<file path="src/rtl/tug_pkg.sv">
// Shared types and constants for the tug-of-war core: winner/state encodings
// and the computer-player LFSR constants.
package tug_pkg;

  typedef enum logic [1:0] {
    NONE  = 2'd0,
    LEFT  = 2'd1,
    RIGHT = 2'd2
  } winner_t;

  typedef enum logic [1:0] {
    PLAY       = 2'd0,
    HOLD       = 2'd1,
    MATCH_OVER = 2'd2
  } state_t;

  // x^10 + x^7 + 1: feedback from bits 9 and 6 of a left-shifting register
  localparam logic [9:0] LFSR_SEED = 10'h001;
  localparam logic [9:0] LFSR_TAPS = 10'h240;

endpackage

</file>
<file path="src/rtl/tug_of_war_core_press_edge.sv">
// Rising-edge detector for one synchronised key level; a key already held
// when reset is released is not reported until it is released and pressed again.
module press_edge
  import tug_pkg::*;
(
  input  logic clk,
  input  logic reset,
  input  logic i_level,
  output logic o_pulse
);

  logic r_q;
  logic r_armed;

  // Level history plus a one-shot arm flag that masks the first cycle after reset
  always_ff @(posedge clk or negedge reset) begin
    if (!reset) begin
      r_q     <= 1'b0;
      r_armed <= 1'b0;
    end else begin
      r_q     <= i_level;
      r_armed <= 1'b1;
    end
  end

  assign o_pulse = i_level & ~r_q & r_armed;

endmodule

</file>
<file path="src/rtl/tug_of_war_core.sv">
// Tug-of-war game core: rope position, round detection, scores and match winner.
// Optional macro COMPUTER_PLAYER_EN replaces the right key with an LFSR-driven player.
module tug_of_war_core
  import tug_pkg::*;
#(
`ifdef COMPUTER_PLAYER_EN
  parameter int CPU_DIV     = 5000000,
`endif
  parameter int NUM_LIGHTS  = 9,
  parameter int WIN_ROUNDS  = 7,
  parameter int HOLD_CYCLES = 50000000,
  parameter int SCORE_W     = $clog2(WIN_ROUNDS + 1)
) (
  input  logic                  clk,
  input  logic                  reset,
  input  logic                  press_l,
  input  logic                  press_r,
  input  logic                  new_game,
`ifdef COMPUTER_PLAYER_EN
  input  logic [3:0]            cpu_level,
`endif
  output logic [NUM_LIGHTS-1:0] lights,
  output logic [SCORE_W-1:0]    score_l,
  output logic [SCORE_W-1:0]    score_r,
  output logic [1:0]            round_winner,
  output logic                  match_over,
  output logic [1:0]            match_winner
);

  localparam int PW = $clog2(NUM_LIGHTS);
  localparam int HW = $clog2(HOLD_CYCLES + 1);
  localparam logic [PW-1:0]      POS_LAST   = PW'(NUM_LIGHTS - 1);
  localparam logic [PW-1:0]      POS_CENTER = PW'((NUM_LIGHTS - 1) / 2);
  localparam logic [HW-1:0]      HOLD_LAST  = HW'(HOLD_CYCLES - 1);
  localparam logic [SCORE_W-1:0] SCORE_MAX  = SCORE_W'(WIN_ROUNDS);
  localparam logic [NUM_LIGHTS-1:0] LIGHT_ONE = NUM_LIGHTS'(1);

  logic w_ev_l;
  logic w_edge_r;
  logic w_ev_r;

  press_edge u_edge_l (.clk(clk), .reset(reset), .i_level(press_l), .o_pulse(w_ev_l));
  press_edge u_edge_r (.clk(clk), .reset(reset), .i_level(press_r), .o_pulse(w_edge_r));

`ifdef COMPUTER_PLAYER_EN
  localparam int DW = (CPU_DIV > 1) ? $clog2(CPU_DIV) : 1;
  logic [DW-1:0] r_div;
  logic [9:0]    r_lfsr;
  logic          w_wrap;

  assign w_wrap = (r_div == DW'(CPU_DIV - 1));

  // Prescaler and LFSR pacing the computer's attempts to press
  always_ff @(posedge clk or negedge reset) begin
    if (!reset) begin
      r_div  <= '0;
      r_lfsr <= LFSR_SEED;
    end else if (w_wrap) begin
      r_div  <= '0;
      r_lfsr <= {r_lfsr[8:0], ^(r_lfsr & LFSR_TAPS)};
    end else begin
      r_div  <= r_div + DW'(1);
      r_lfsr <= r_lfsr;
    end
  end

  assign w_ev_r = w_wrap & (r_lfsr[3:0] < cpu_level);
`else
  assign w_ev_r = w_edge_r;
`endif

  state_t                r_state,   w_state_nx;
  logic [PW-1:0]         r_pos,     w_pos_nx;
  logic [NUM_LIGHTS-1:0] r_lights,  w_lights_nx;
  logic [SCORE_W-1:0]    r_score_l, w_score_l_nx;
  logic [SCORE_W-1:0]    r_score_r, w_score_r_nx;
  winner_t               r_rwin,    w_rwin_nx;
  winner_t               r_mwin,    w_mwin_nx;
  logic                  r_mover,   w_mover_nx;
  logic [HW-1:0]         r_hold,    w_hold_nx;

  // Next-state: new_game has priority; PLAY moves the rope, HOLD freezes, MATCH_OVER latches
  always_comb begin
    w_state_nx   = r_state;
    w_pos_nx     = r_pos;
    w_score_l_nx = r_score_l;
    w_score_r_nx = r_score_r;
    w_rwin_nx    = r_rwin;
    w_mwin_nx    = r_mwin;
    w_mover_nx   = r_mover;
    w_hold_nx    = r_hold;
    if (new_game) begin
      w_state_nx   = PLAY;
      w_pos_nx     = POS_CENTER;
      w_score_l_nx = '0;
      w_score_r_nx = '0;
      w_rwin_nx    = NONE;
      w_mwin_nx    = NONE;
      w_mover_nx   = 1'b0;
      w_hold_nx    = '0;
    end else begin
      case (r_state)
        PLAY: begin
          if (w_ev_l && !w_ev_r) begin
            if (r_pos == POS_LAST) begin
              w_score_l_nx = (r_score_l == SCORE_MAX) ? r_score_l : r_score_l + SCORE_W'(1);
              w_rwin_nx    = LEFT;
              w_hold_nx    = '0;
              if (w_score_l_nx == SCORE_MAX) begin
                w_state_nx = MATCH_OVER;
                w_mwin_nx  = LEFT;
                w_mover_nx = 1'b1;
              end else begin
                w_state_nx = HOLD;
              end
            end else begin
              w_pos_nx = r_pos + PW'(1);
            end
          end else if (w_ev_r && !w_ev_l) begin
            if (r_pos == '0) begin
              w_score_r_nx = (r_score_r == SCORE_MAX) ? r_score_r : r_score_r + SCORE_W'(1);
              w_rwin_nx    = RIGHT;
              w_hold_nx    = '0;
              if (w_score_r_nx == SCORE_MAX) begin
                w_state_nx = MATCH_OVER;
                w_mwin_nx  = RIGHT;
                w_mover_nx = 1'b1;
              end else begin
                w_state_nx = HOLD;
              end
            end else begin
              w_pos_nx = r_pos - PW'(1);
            end
          end else begin
            w_pos_nx = r_pos;
          end
        end
        HOLD: begin
          if (r_hold == HOLD_LAST) begin
            w_state_nx = PLAY;
            w_pos_nx   = POS_CENTER;
            w_rwin_nx  = NONE;
            w_hold_nx  = '0;
          end else begin
            w_hold_nx = r_hold + HW'(1);
          end
        end
        MATCH_OVER: begin
          w_state_nx = MATCH_OVER;
        end
        default: begin
          w_state_nx = PLAY;
          w_pos_nx   = POS_CENTER;
        end
      endcase
    end
    w_lights_nx = LIGHT_ONE << w_pos_nx;
  end

  // Game state registers
  always_ff @(posedge clk or negedge reset) begin
    if (!reset) begin
      r_state   <= PLAY;
      r_pos     <= POS_CENTER;
      r_lights  <= LIGHT_ONE << POS_CENTER;
      r_score_l <= '0;
      r_score_r <= '0;
      r_rwin    <= NONE;
      r_mwin    <= NONE;
      r_mover   <= 1'b0;
      r_hold    <= '0;
    end else begin
      r_state   <= w_state_nx;
      r_pos     <= w_pos_nx;
      r_lights  <= w_lights_nx;
      r_score_l <= w_score_l_nx;
      r_score_r <= w_score_r_nx;
      r_rwin    <= w_rwin_nx;
      r_mwin    <= w_mwin_nx;
      r_mover   <= w_mover_nx;
      r_hold    <= w_hold_nx;
    end
  end

  assign lights       = r_lights;
  assign score_l      = r_score_l;
  assign score_r      = r_score_r;
  assign round_winner = r_rwin;
  assign match_over   = r_mover;
  assign match_winner = r_mwin;

endmodule

</file>
<file path="config.mk">
export PLATFORM = asap7
export DESIGN_NAME = tug_of_war_core
export DESIGN_NICKNAME = d
export VERILOG_FILES = /design/src/rtl/tug_pkg.sv /design/src/rtl/tug_of_war_core_press_edge.sv /design/src/rtl/tug_of_war_core.sv
export SDC_FILE = /design/constraint.sdc
export NUM_CORES = 1
export LEC_CHECK = 0
export ABC_AREA = 1
export BUFFER_PORTS_ARGS = -buffer_cell BUFx4_ASAP7_75t_R
export CAP_MARGIN = 15
export CORE_MARGIN = 1
export CORE_UTILIZATION = 60
export CORNER = TC
export DETAILED_ROUTE_END_ITERATION = 12
export GPL_ROUTABILITY_DRIVEN = 0
export PLACE_DENSITY = 0.81
export SYNTH_ARGS = -nofsm -noshare
export SYNTH_HDL_FRONTEND = slang
export SYNTH_SLANG_ARGS = --single-unit
</file>
<file path="constraint.sdc">
# times in ps, capacitances in fF
create_clock -name clk -period 420 [get_ports clk]
set_input_delay 21 -clock clk [delete_from_list [all_inputs] [get_ports clk]]
set_output_delay 21 -clock clk [all_outputs]
set_load 2 [all_outputs]
</file>
* Yosys cells after proc, flatten, opt, wreduce, memory -nomap -nowiden
Index checks and enable logic that the tools add are counted.
** Word-level totals
- Register bits :: 55
- Input bits :: 5
- Output and inout bits :: 20
** Cells by class
- Add/subtract/negate cells :: 5
- Equality and inequality tests :: 15
- Shifts and indexed selects :: 1
- Mux-type cells :: 56
- Bitwise logic cells :: 6
- Reduce and logical (&&, ||, !) cells :: 21
** Operator list (number)
- 26-bit two-way mux :: 6
- 26-bit case mux with 2 select lines :: 1
- 2-bit two-way mux :: 21
- 3-bit two-way mux :: 11
- 26-bit by 1-bit adder with 26-bit output (second input constant) :: 1
- 26-bit equality test (second input constant) :: 1
- 4-bit two-way mux :: 6
- 3-bit equality test (second input constant) :: 4
- 4-bit inequality test (second input constant) :: 3
- 4-bit case mux with 3 select lines :: 1
- 4-bit AND reduction :: 3
- 3-bit nonzero test :: 4
- 2-bit nonzero test :: 5
- 1-bit by 4-bit << shifter with 9-bit output (first input constant) :: 1
- 1-bit two-way mux :: 8
- 3-bit by 1-bit adder with 3-bit output (second input constant) :: 2
- 3-bit by 2-bit inequality test with 1-bit output (second input constant) :: 2
- 2-bit case mux with 3 select lines :: 1
- 6-bit AND reduction :: 1
- 5-bit AND reduction :: 1
- 4-bit by 1-bit adder with 4-bit output (second input constant) :: 1
- 1-bit AND :: 4
- 4-bit equality test (second input constant) :: 1
- 4-bit zero test :: 1
- other kinds (11) :: 14

* Longest topological paths before layout
Gate-level depths: netlist (run 1).
- Depth after elaboration :: 10
- Depth in mapped cells :: 11
- Mapped depth without buffers :: 11

* By module
A second synthesis (run 1) with hierarchy kept.
** Second synthesis, totals
- Cell total of the unflattened synthesis :: 371
- Area, all modules :: 50.039 um^2
** Modules (own cells, without submodules)
- tug_of_war_core :: times used 1, cells an instance 361, area an instance 47.852 um^2
- press_edge :: times used 2, cells an instance 5, area an instance 1.094 um^2

* Worst setup path after synthesis (run 1)
No wires, ideal clock.
- Kind :: register to register
- Start point :: register r_hold[0]
- End point :: register r_hold[20]
- Setup time :: 25.1 ps
- Arrival time :: 290.0 ps
- Data required time :: 394.9 ps
- Setup slack :: 105.0 ps
- Cell stages (with the launch flop) :: 10
- Buffers on the path :: 1
- Cells stage by stage :: DFFASRHQNx1 > NOR2x2 > NAND3x2 > NOR2x1 > AOI21x1 > NAND2x2 > INVx4 > BUFx12f > OAI21x1 > AOI21x1
** Between the ends
- Word-level cells in the longest chain between the ends :: 4
** RTL lines
- start: declaration :: line tug_of_war_core.sv:80 : logic [HW-1:0] r_hold, w_hold_nx;
- start signal: assignment :: line tug_of_war_core.sv:181 : r_hold <= w_hold_nx;
- 26-bit by 1-bit adder with 26-bit output / 26-bit equality test (equally long branches) :: line tug_of_war_core.sv:145, tug_of_war_core.sv:139
- 26-bit two-way mux * :: line tug_of_war_core.sv:139 : if (r_hold == HOLD_LAST) begin
- 26-bit case mux with 2 select lines * :: line tug_of_war_core.sv:102 : case (r_state)
- 26-bit two-way mux * :: line tug_of_war_core.sv:92 : if (new_game) begin
Every way passes the cells marked *; elsewhere a longest branch is shown, timed or not.
A chain may end at the register's enable or synchronous reset.

* Worst setup path after layout (run 1)
- Start point :: register r_hold[0]
- End point :: register r_hold[22]
Same word-level chain as after synthesis.

==> results.sh, run 1 <==
export IMPL_grt_remaining_overflow=0
export IMPL_use_m2=0.192
export IMPL_finalSetupTns_ps=0
export IMPL_drt_iter0_drc=53
export IMPL_clock_path_buffers=2
export IMPL_clk_pin_slew_ps=48
export IMPL_cp_data_required_time_ps=461
export IMPL_grt_pass1_wl_um=1550
export IMPL_cts_root_buffer="BUFx2"
export IMPL_worstSkewPairLatency_ps=59
export IMPL_maxCapViolCount=0
export IMPL_yosys_warnings=1
export IMPL_post_route_min_period_ps=356
export IMPL_use_m3=0.198
export IMPL_p_comb_frac=0.415
export IMPL_cts_max_level=2
export IMPL_grtUsageTotal=0.0872
export IMPL_crit_path_end_kind="register"
export IMPL_crit_start="r_hold[0]"
export IMPL_cts_resized=0
export IMPL_wl_um=908
export IMPL_fmax_mhz=2810
export IMPL_rr_startpoint="r_hold[0]"
export IMPL_ys_ff_latch=55
export IMPL_grt_util_m4=0.0172
export IMPL_n_antenna_cell=0
export IMPL_seq_area_frac_synth=0.380
export IMPL_drive_gt1_frac=0.232
export IMPL_synthTopCellsByArea="DFFASRHQNx1 (38%), NAND2x1 (9.7%), NOR2x1 (7.6%)"
export IMPL_start_kind="register"
export IMPL_drc_errors=0
export IMPL_yosysMostFrequentCell="INVx1"
export IMPL_hold_viol_final=0
export IMPL_drt_pass1_iterations=3
export IMPL_std_cell_rows=35
export IMPL_status="finished clean"
export IMPL_area_growth_pct=14.2
export IMPL_postPlaceCellArea_um2=61.1
export IMPL_pwr_share_clk=0.202
export IMPL_netlist_instances=405
export IMPL_port_buffer_count=24
export IMPL_worst_pin_slew_ps=230
export IMPL_cp_max_fo=24
export IMPL_hold_buffers=14
export IMPL_cts_tree="built"
export IMPL_wl_per_cell_um=1.59
export IMPL_clock_skew_ps=7.88
export IMPL_ant_nets=0
export IMPL_synthTopCellsByCount="INVx1 (67), NAND2x1 (61), DFFASRHQNx1 (55), NOR2x1 (48), OAI21x1 (31)"
export IMPL_setup_viol=0
export IMPL_dieArea_um2=134
export IMPL_fin_crit_sh=0.848
export IMPL_cp_arrival_ps=397
export IMPL_cts_sinks=55
export IMPL_slew_viol_final=0
export IMPL_grt_max_degree=53
export IMPL_syn_area_um2=54.9
export IMPL_initial_core_util=0.611
export IMPL_max_vdd_ir_drop_v=0.00193
export IMPL_setup_worst_path_class="register to register"
export IMPL_synth_flop_cell="DFFASRHQNx1"
export IMPL_grt_pass1_vias=3428
export IMPL_hp_start="press_r"
export IMPL_p_switching_mw=0.140
export IMPL_maxSlewHeadroom=0.282
export IMPL_viasPerCell=6.31
export IMPL_rsz0062_at_grt="false"
export IMPL_ios=25
export IMPL_core_area_um2=89.8
export IMPL_p_int_mw=0.169
export IMPL_power_leakage_nw=44.8
export IMPL_fp_dieH_um=11.6
export IMPL_min_path_type="input pin to register"
export IMPL_p_per_area_nw_per_um2=4940
export IMPL_synth_area_per_cell_um2=0.136
export IMPL_yosys_area_top_type="DFFASRHQNx1"
export IMPL_power_frac_seq=0.383
export IMPL_synth_top_area_share=0.380
export IMPL_dp_hpwl_um=687
export IMPL_switching_share=0.454
export IMPL_finalPower_mw=0.310
export IMPL_busiest_layer="M3"
export IMPL_nets=505
export IMPL_ys_types=37
export IMPL_post_cts_repair_setup_buffers=0
export IMPL_die_width_um=11.6
export IMPL_cts_buffers=5
export IMPL_fin_area_um2=62.7
export IMPL_async_flop_share=1.00
export IMPL_vias=3595
==> layout by cell type (no fill, tap or decap), types with 2 or more instances in the layout <==
| cell | n |
|---|---|
| AND3x1 | 10 |
| TIEHIx1 | 56 |
| NAND3x1 | 6 |
| NAND3x2 | 2 |
| OAI21x1 | 31 |
| AND2x2 | 9 |
| AO22x2 | 11 |
| INVx3 | 2 |
| DFFASRHQNx1 | 55 |
| BUFx2 | 19 |
| BUFx3 | 2 |
| BUFx4 | 24 |
| NAND2x2 | 6 |
| INVx4 | 2 |
| NOR3x1 | 2 |
| OA21x2 | 8 |
| INVx1 | 67 |
| OR3x1 | 4 |
| XOR2x2 | 19 |
| NOR2x2 | 4 |
| AO21x1 | 12 |
| OAI22x1 | 5 |
| XNOR2x2 | 2 |
| NAND2x1 | 61 |
| AOI21x1 | 23 |
| NOR2x1 | 48 |
| AND2x4 | 2 |
==> path summary, 6_finish.rpt <==
kind / to / slack [ps] / depth (start not counted)
max in group asynchronous: r_hold[8] / 298 / 5
hold / removal: u_edge_r.r_q / 14 / 4
hold reg to reg: match_over / 55 / 1
setup / recovery: r_hold[22] / 64 / 8
min in group asynchronous: r_hold[13] / 14 / 5
setup reg to reg: r_hold[22] / 64 / 8
==> kinds of logic (layout without fill, tap and decap cells) <==
| kind of cell | after synthesis | count (layout) | synth area share |
|---|---|---|---|
| flops | 55 | 55 | 0.380 |
| compound gates | 92 | 92 | 0.197 |
| other cells | 1 | 56 | 0.000797 |
| xor+xnor | 21 | 21 | 0.0614 |
| buf+inv | 77 | 117 | 0.0736 |
| simple gates | 159 | 159 | 0.287 |
==> flip-flops by register name, indices dropped and copies added, names as in the netlist <==
register / count
r_hold: 26
lights: 9
r_pos: 4
score_l: 3
score_r: 3
match_winner: 2
r_state: 2
round_winner: 2
match_over: 1
u_edge_l.r_q: 1
u_edge_r.r_armed: 1
u_edge_r.r_q: 1
==> routing by layer <==
metal | share of wire | wire length (µm)
M6 | 0 | 0
M7 | 0 | 0
M4 | 0.062 | 56
M2 | 0.37 | 339
M5 | 0.018 | 16
M3 | 0.55 | 496
==> power groups by stage <==
stage | logic [mW] | registers, mW | clock network, mW
detailed placement | 0.127 | 0.122 | 0
CTS | 0.129 | 0.119 | 0.0640
floorplan | 0.108 | 0.120 | 0
global route | 0.135 | 0.119 | 0.0681
finish | 0.129 | 0.119 | 0.0624
global placement | 0.125 | 0.122 | 0
==> final cells by class <==
cell class / count / area (µm²)
multi-input combinational: 272 / 30.0
clock inverter: 2 / 0.160
tap: 70 / 2.04
inverter: 70 / 3.21
clock buffer: 5 / 0.365
sequential: 55 / 20.8
tie: 56 / 2.45
timing repair buffer: 40 / 3.65
fill: 489 / 27.1
==> metrics by stage <==
| step | utilization | hold slack, ps | setup WS (ps) | cells |
|---|---|---|---|---|
| finish | 0.698 | 13.7 | 63.7 | 570 |
| global route | 0.698 | 11.6 | 49.5 | 570 |
| CTS | 0.698 | 12.1 | 67.9 | 570 |
| detailed placement | 0.681 | 34.9 | 72.9 | 549 |
| global placement | 0.681 | 34.5 | 83.8 | 549 |
| floorplan | - | -5.67 | 105 | 460 |
==> worst max-delay path, cell delays in order, from the launching register on <==
cell and delay (ps):
DFFASRHQNx1 87, NOR2x2 32, NAND3x2 33, NOR2x1 26, AOI21x1 35, NAND2x2 37
INVx4 39, OAI21x1 22, OAI21x1 16
No activity file was read; power rests on OpenSTA's default activity.
==> run 2: changes to the inputs <==
--- a/config.mk
+++ b/config.mk
@@ -9,11 +9,11 @@
 export BUFFER_PORTS_ARGS = -buffer_cell BUFx4_ASAP7_75t_R
 export CAP_MARGIN = 15
 export CORE_MARGIN = 1
-export CORE_UTILIZATION = 60
+export CORE_UTILIZATION = 55
 export CORNER = TC
 export DETAILED_ROUTE_END_ITERATION = 12
 export GPL_ROUTABILITY_DRIVEN = 0
-export PLACE_DENSITY = 0.81
+export PLACE_DENSITY = 0.78
 export SYNTH_ARGS = -nofsm -noshare
 export SYNTH_HDL_FRONTEND = slang
 export SYNTH_SLANG_ARGS = --single-unit
==> constraint.sdc (replaced) <==
# times in ps, capacitances in fF
create_clock -name clk -period 310 [get_ports clk]
set_input_delay 15.5 -clock clk [delete_from_list [all_inputs] [get_ports clk]]
set_output_delay 15.5 -clock clk [all_outputs]
set_load 2 [all_outputs]
==> results.sh, run 2 (same netlist as run 1, synthesis figures left out) <==
export IMPL_setup_worst_path_class="register to register"
export IMPL_final_common_cell="INVx1"
export IMPL_drt_iter0_drc=47
export IMPL_finalPower_mw=0.452
export IMPL_crit_top_cell="NOR2x2"
export IMPL_grt_pass1_wl_um=1620
export IMPL_cpPeakStageDelay_ps=78
export IMPL_fin_cells=618
export IMPL_start_kind="register"
export IMPL_drc_errors=0
export IMPL_fp_dieH_um=12.0
export IMPL_power_leakage_nw=53.7
export IMPL_cp_arrival_ps=342
export IMPL_pre_cts_slack_ps=5.73
export IMPL_cts_root_buffer="BUFx2"
export IMPL_p_switching_mw=0.204
export IMPL_maxSlewHeadroom=0.276
export IMPL_grt_remaining_overflow=0
export IMPL_worstSkewPairLatency_ps=63
export IMPL_pwr_share_clk=0.213
export IMPL_wl_um=963
export IMPL_slew_viol_final=0
export IMPL_port_buffer_count=24
export IMPL_hold_viol_final=0
export IMPL_core_area_um2=96.6
export IMPL_clock_skew_ps=8.75
export IMPL_rsz0062_at_grt="true"
export IMPL_grt_max_degree=54
export IMPL_final_cell_mix="INVx1 (66), NAND2x1 (60), TIEHIx1 (56), DFFASRHQNx1 (55), NOR2x1 (46)"
export IMPL_ant_nets=0
export IMPL_maxCapViolCount=0
export IMPL_cts_max_level=2
export IMPL_drive_gt1_frac=0.304
export IMPL_p_per_area_nw_per_um2=6740
export IMPL_power_frac_seq=0.349
export IMPL_std_cell_rows=36
export IMPL_post_route_min_period_ps=299
export IMPL_largest_reg_flops=26
export IMPL_clk_pin_slew_ps=54
export IMPL_cp_cell_sequence="NOR2x2, NAND3x2, NOR2x2, NAND2x1, NOR2x2, NAND2x2, NOR2x1, AND2x2, OAI21x1"
export IMPL_p_int_mw=0.248
export IMPL_cts_tree="built"
export IMPL_vias=3732
export IMPL_drt_pass1_iterations=2
export IMPL_area_growth_pct=22.3
export IMPL_top_register="r_hold"
export IMPL_initial_core_util=0.568
export IMPL_cts_sinks=55
export IMPL_status="finished clean"
export IMPL_fin_crit_sh=0.964
export IMPL_switching_share=0.451
export IMPL_clock_path_buffers=2
export IMPL_cp_data_required_time_ps=353
export IMPL_dp_hpwl_um=732
export IMPL_wl_per_cell_um=1.56
export IMPL_placed_cells=577
export IMPL_fmax_mhz=3350
export IMPL_dieArea_um2=144
export IMPL_max_vdd_ir_drop_v=0.00352
export IMPL_ios=25
export IMPL_min_path_type="input pin to register"
export IMPL_slowest_stage="DFFASRHQNx1"
export IMPL_nets=550
export IMPL_die_width_um=12.0
export IMPL_cp_max_fo=5
export IMPL_grtUsageTotal=0.0841
export IMPL_grt_pass1_vias=3573
export IMPL_n_antenna_cell=0
export IMPL_setup_viol=0
export IMPL_viasPerCell=6.04
export IMPL_p_comb_frac=0.439
export IMPL_crit_path_end_kind="register"
export IMPL_worst_slack_ps=11.2
export IMPL_worst_pin_slew_ps=232
export IMPL_cts_buffers=5
-- run 2: cell count changes in the layout (fill, tap and decap cells not counted), sizes merged --
cell / change
INV: +1
BUF: +45
-- run 2: layout make-up --
class,instances,area (µm²)
clock buffer,5,0.365
fill,511,29.5
sequential,55,20.8
tie,56,2.45
clock inverter,3,0.292
multi-input combinational,272,30.1
inverter,70,3.24
timing repair buffer,85,7.70
tap,72,2.10
-- run 2: path summary, 6_finish.rpt --
kind                            startpoint      endpoint  slack (ps)  cells past startpoint
worst min register to register  match_over    match_over          58                      1
worst max register to register   r_hold[1]    r_hold[25]          11                      9
max in group asynchronous            reset    score_l[0]         197                      5
worst max-delay path             r_hold[1]    r_hold[25]          11                      9
min in group asynchronous            reset     lights[4]           8                      5
worst min-delay path               press_r  u_edge_r.r_q           4                      4
-- run 2: per-stage QoR --
stage / util / cell area (µm²) / hold WS, ps / setup TNS [ps]
CTS: 0.675 / 65.2 / 2.76 / 0
finish: 0.695 / 67.1 / 4.21 / 0
global route: 0.695 / 67.1 / 1.60 / -14.8
global placement: 0.658 / 63.5 / 29.0 / 0
detailed placement: 0.658 / 63.5 / 29.3 / 0
floorplan: - / 57.3 / -11.2 / -1.53
-- run 2: metal layers --
| layer | routed length [µm] | vias to the layer above | track usage | part of all wire |
|---|---|---|---|---|
| M3 | 521 | 161 | 0.188 | 0.54 |
| M5 | 12 | 0 | 0.0135 | 0.012 |
| M2 | 362 | 2051 | 0.190 | 0.38 |
| M1 | - | 1500 | - | - |
| M4 | 66 | 20 | 0.0136 | 0.069 |
| M7 | 0 | - | 0 | 0 |
| M6 | 0 | 0 | 0 | 0 |
-- run 2: worst max-delay path: cells and delay by family (launching register included) --
family	cells	cell delay, ps
DFF	1	78
AOI/OAI and AO/OA	1	12
and+or+nand+nor	8	187
-- run 2: what timing repair did --
item | 4_1_cts | 5_1_grt
setup endpoints to repair | 0 | 16
setup buffers | 0 | 19
hold endpoints to repair | 65 | 0
hold buffers | 14 | 0
resized for setup | 0 | 5
-- run 2: power by group through the flow --
stage,Sequential [mW],Combinational [mW],Clock [mW]
after floorplan,0.163,0.147,0
after global placement,0.163,0.187,0
after detailed placement,0.164,0.189,0
after CTS,0.158,0.192,0.0974
after global routing,0.159,0.209,0.102
final,0.158,0.198,0.0962
==> run 3: changes to the inputs <==
==> constraint.sdc (replaced) <==
# times in ps, capacitances in fF
create_clock -name clk -period 255 [get_ports clk]
set_input_delay 12.75 -clock clk [delete_from_list [all_inputs] [get_ports clk]]
set_output_delay 12.75 -clock clk [all_outputs]
set_load 2 [all_outputs]
==> results.sh, run 3 (same netlist as run 1, synthesis figures left out) <==
export IMPL_status="complete, but fails checks"
export IMPL_violations="setup timing"
export IMPL_crit_family="simple AND/OR/NAND/NOR gates"
export IMPL_pre_cts_slack_ps=-28.3
export IMPL_grt_remaining_overflow=0
export IMPL_fill_cells=450
export IMPL_rsz0062_at_grt="true"
export IMPL_worst_pin_slew_ps=240
export IMPL_clock_path_buffers=2
export IMPL_p_switching_mw=0.264
export IMPL_grtUsageTotal=0.0907
export IMPL_crit_top_cell="AOI21x1"
export IMPL_drc_errors=0
export IMPL_worst_slack_ps=-36.4
export IMPL_placed_cells=643
export IMPL_min_path_type="input pin to asynchronous set/reset pin"
export IMPL_max_vdd_ir_drop_v=0.00316
export IMPL_wl_um=1080
export IMPL_drt_iter0_drc=29
export IMPL_fp_dieH_um=12.0
export IMPL_slowest_stage="DFFASRHQNx1"
export IMPL_clock_skew_ps=8.48
export IMPL_maxSlewHeadroom=0.251
export IMPL_cp_arrival_ps=335
export IMPL_vias=4115
export IMPL_dp_hpwl_um=770
export IMPL_worstSkewPairLatency_ps=62
export IMPL_nets=621
export IMPL_cp_data_required_time_ps=298
export IMPL_slew_viol_final=0
export IMPL_port_buffer_count=24
export IMPL_power_frac_seq=0.318
export IMPL_top_register="r_hold"
export IMPL_cp_cell_sequence="AND2x2, NAND2x1, NOR3x1, AOI21x1, NAND2x2, BUFx6f, OA21x2, AOI21x1"
export IMPL_ant_nets=0
export IMPL_viasPerCell=5.97
export IMPL_dieArea_um2=144
export IMPL_fmax_mhz=3430
export IMPL_cts_tree="built"
export IMPL_die_width_um=12.0
export IMPL_area_growth_pct=37.0
export IMPL_busiest_layer="M2"
export IMPL_pwr_share_clk=0.192
export IMPL_switching_share=0.439
export IMPL_p_per_area_nw_per_um2=8000
export IMPL_final_core_util=0.779
export IMPL_maxCapViolCount=0
export IMPL_core_area_um2=96.6
export IMPL_n_antenna_cell=0
export IMPL_setup_viol=52
export IMPL_cts_sinks=55
export IMPL_cp_max_fo=4
export IMPL_use_m3=0.199
export IMPL_post_route_min_period_ps=291
export IMPL_crit_path_end_kind="register"
export IMPL_ios=25
export IMPL_final_common_cell="BUFx3"
export IMPL_wl_per_cell_um=1.56
export IMPL_initial_core_util=0.568
export IMPL_drt_pass1_iterations=3
export IMPL_grt_pass1_vias=3846
export IMPL_cts_root_buffer="BUFx2"
export IMPL_power_leakage_nw=69.4
export IMPL_use_m2=0.211
export IMPL_fin_crit_sh=1.14
export IMPL_std_cell_rows=36
export IMPL_cts_max_level=2
export IMPL_cpPeakStageDelay_ps=83
export IMPL_fin_cells=689
export IMPL_fin_hold_ws_ps=6.87
export IMPL_drive_gt1_frac=0.421
export IMPL_final_cell_mix="BUFx3 (108), INVx1 (60), TIEHIx1 (56), DFFASRHQNx1 (55), NAND2x1 (48)"
export IMPL_start_kind="register"
export IMPL_largest_reg_flops=26
export IMPL_grt_pass1_wl_um=1770
export IMPL_worst_path_buf_inv=1
export IMPL_p_int_mw=0.337
export IMPL_hold_viol_final=0
export IMPL_grt_util_m4=0.0152
export IMPL_clk_pin_slew_ps=55
export IMPL_cts_buffers=5
export IMPL_grt_max_degree=54
export IMPL_setup_worst_path_class="register to register"
export IMPL_p_comb_frac=0.490
[run 3: changes by cell type in the layout (fill, tap and decap cells not counted), sizes merged]
cell / change
BUF: +71
[run 3: metal layers]
layer / wire, µm / part of all wire / vias to the layer above
M7: 0 / 0 / -
M6: 0 / 0 / 0
M5: 14 / 0.013 / 0
M4: 84 / 0.078 / 20
M3: 584 / 0.54 / 200
M2: 392 / 0.36 / 2255
M1: - / - / 1640
[run 3: metrics by stage]
stage / instance area (µm²) / setup TNS, ps / power (mW)
6_report: 75.2 / -1344 / 0.601
5_1_grt: 75.2 / -1767 / 0.625
4_1_cts: 73.8 / -1093 / 0.591
3_5_place_dp: 69.7 / -849 / 0.461
3_3_place_gp: 69.7 / -601 / 0.457
2_1_floorplan: 57.5 / -1561 / 0.380
[run 3: path summary, 6_finish.rpt]
kind,start,endpoint,slack [ps],cells after the start
worst min-delay path,reset,r_pos[2],7,5
min in group clk,press_l,u_edge_l.r_q,7,4
worst min register to register,match_over,match_over,58,1
worst max register to register,r_hold[9],r_hold[20],-36,8
worst max-delay path,r_hold[9],r_hold[20],-36,8
max in group asynchronous,reset,score_l[0],141,5
[run 3: tightest hold or removal path, delay by kind of cell]
kind,cells,cell delay (ps)
buf+inv,5,88
[run 3: cell type report]
class,count,area (µm²),share of cell area
Clock buffer,6,0.437,0.00582
Clock inverter,2,0.204,0.00271
Inverter,70,3.38,0.0450
Multi-Input combinational cell,272,31.4,0.417
Sequential cell,55,20.8,0.277
Tap cell,72,2.10,0.0279
Tie cell,56,2.45,0.0326
Timing Repair Buffer,155,14.3,0.190
Timing Repair inverter,1,0.0875,0.00116
[run 3: what timing repair did]
item,4_1_cts,5_1_grt
cloned,1,1
setup buffers,16,8
hold buffers,12,1
hold endpoints to repair,63,1
gates resized for setup,24,9
pin swaps,46,37
endpoints found under the setup margin,52,52
[run 3: power by group through the flow]
| stage | combinational [mW] | clock [mW] | sequential, mW |
|---|---|---|---|
| finish | 0.295 | 0.115 | 0.191 |
| global route | 0.308 | 0.124 | 0.193 |
| CTS | 0.282 | 0.117 | 0.192 |
| detailed placement | 0.262 | 0 | 0.198 |
| global placement | 0.260 | 0 | 0.198 |
| floorplan | 0.182 | 0 | 0.198 |
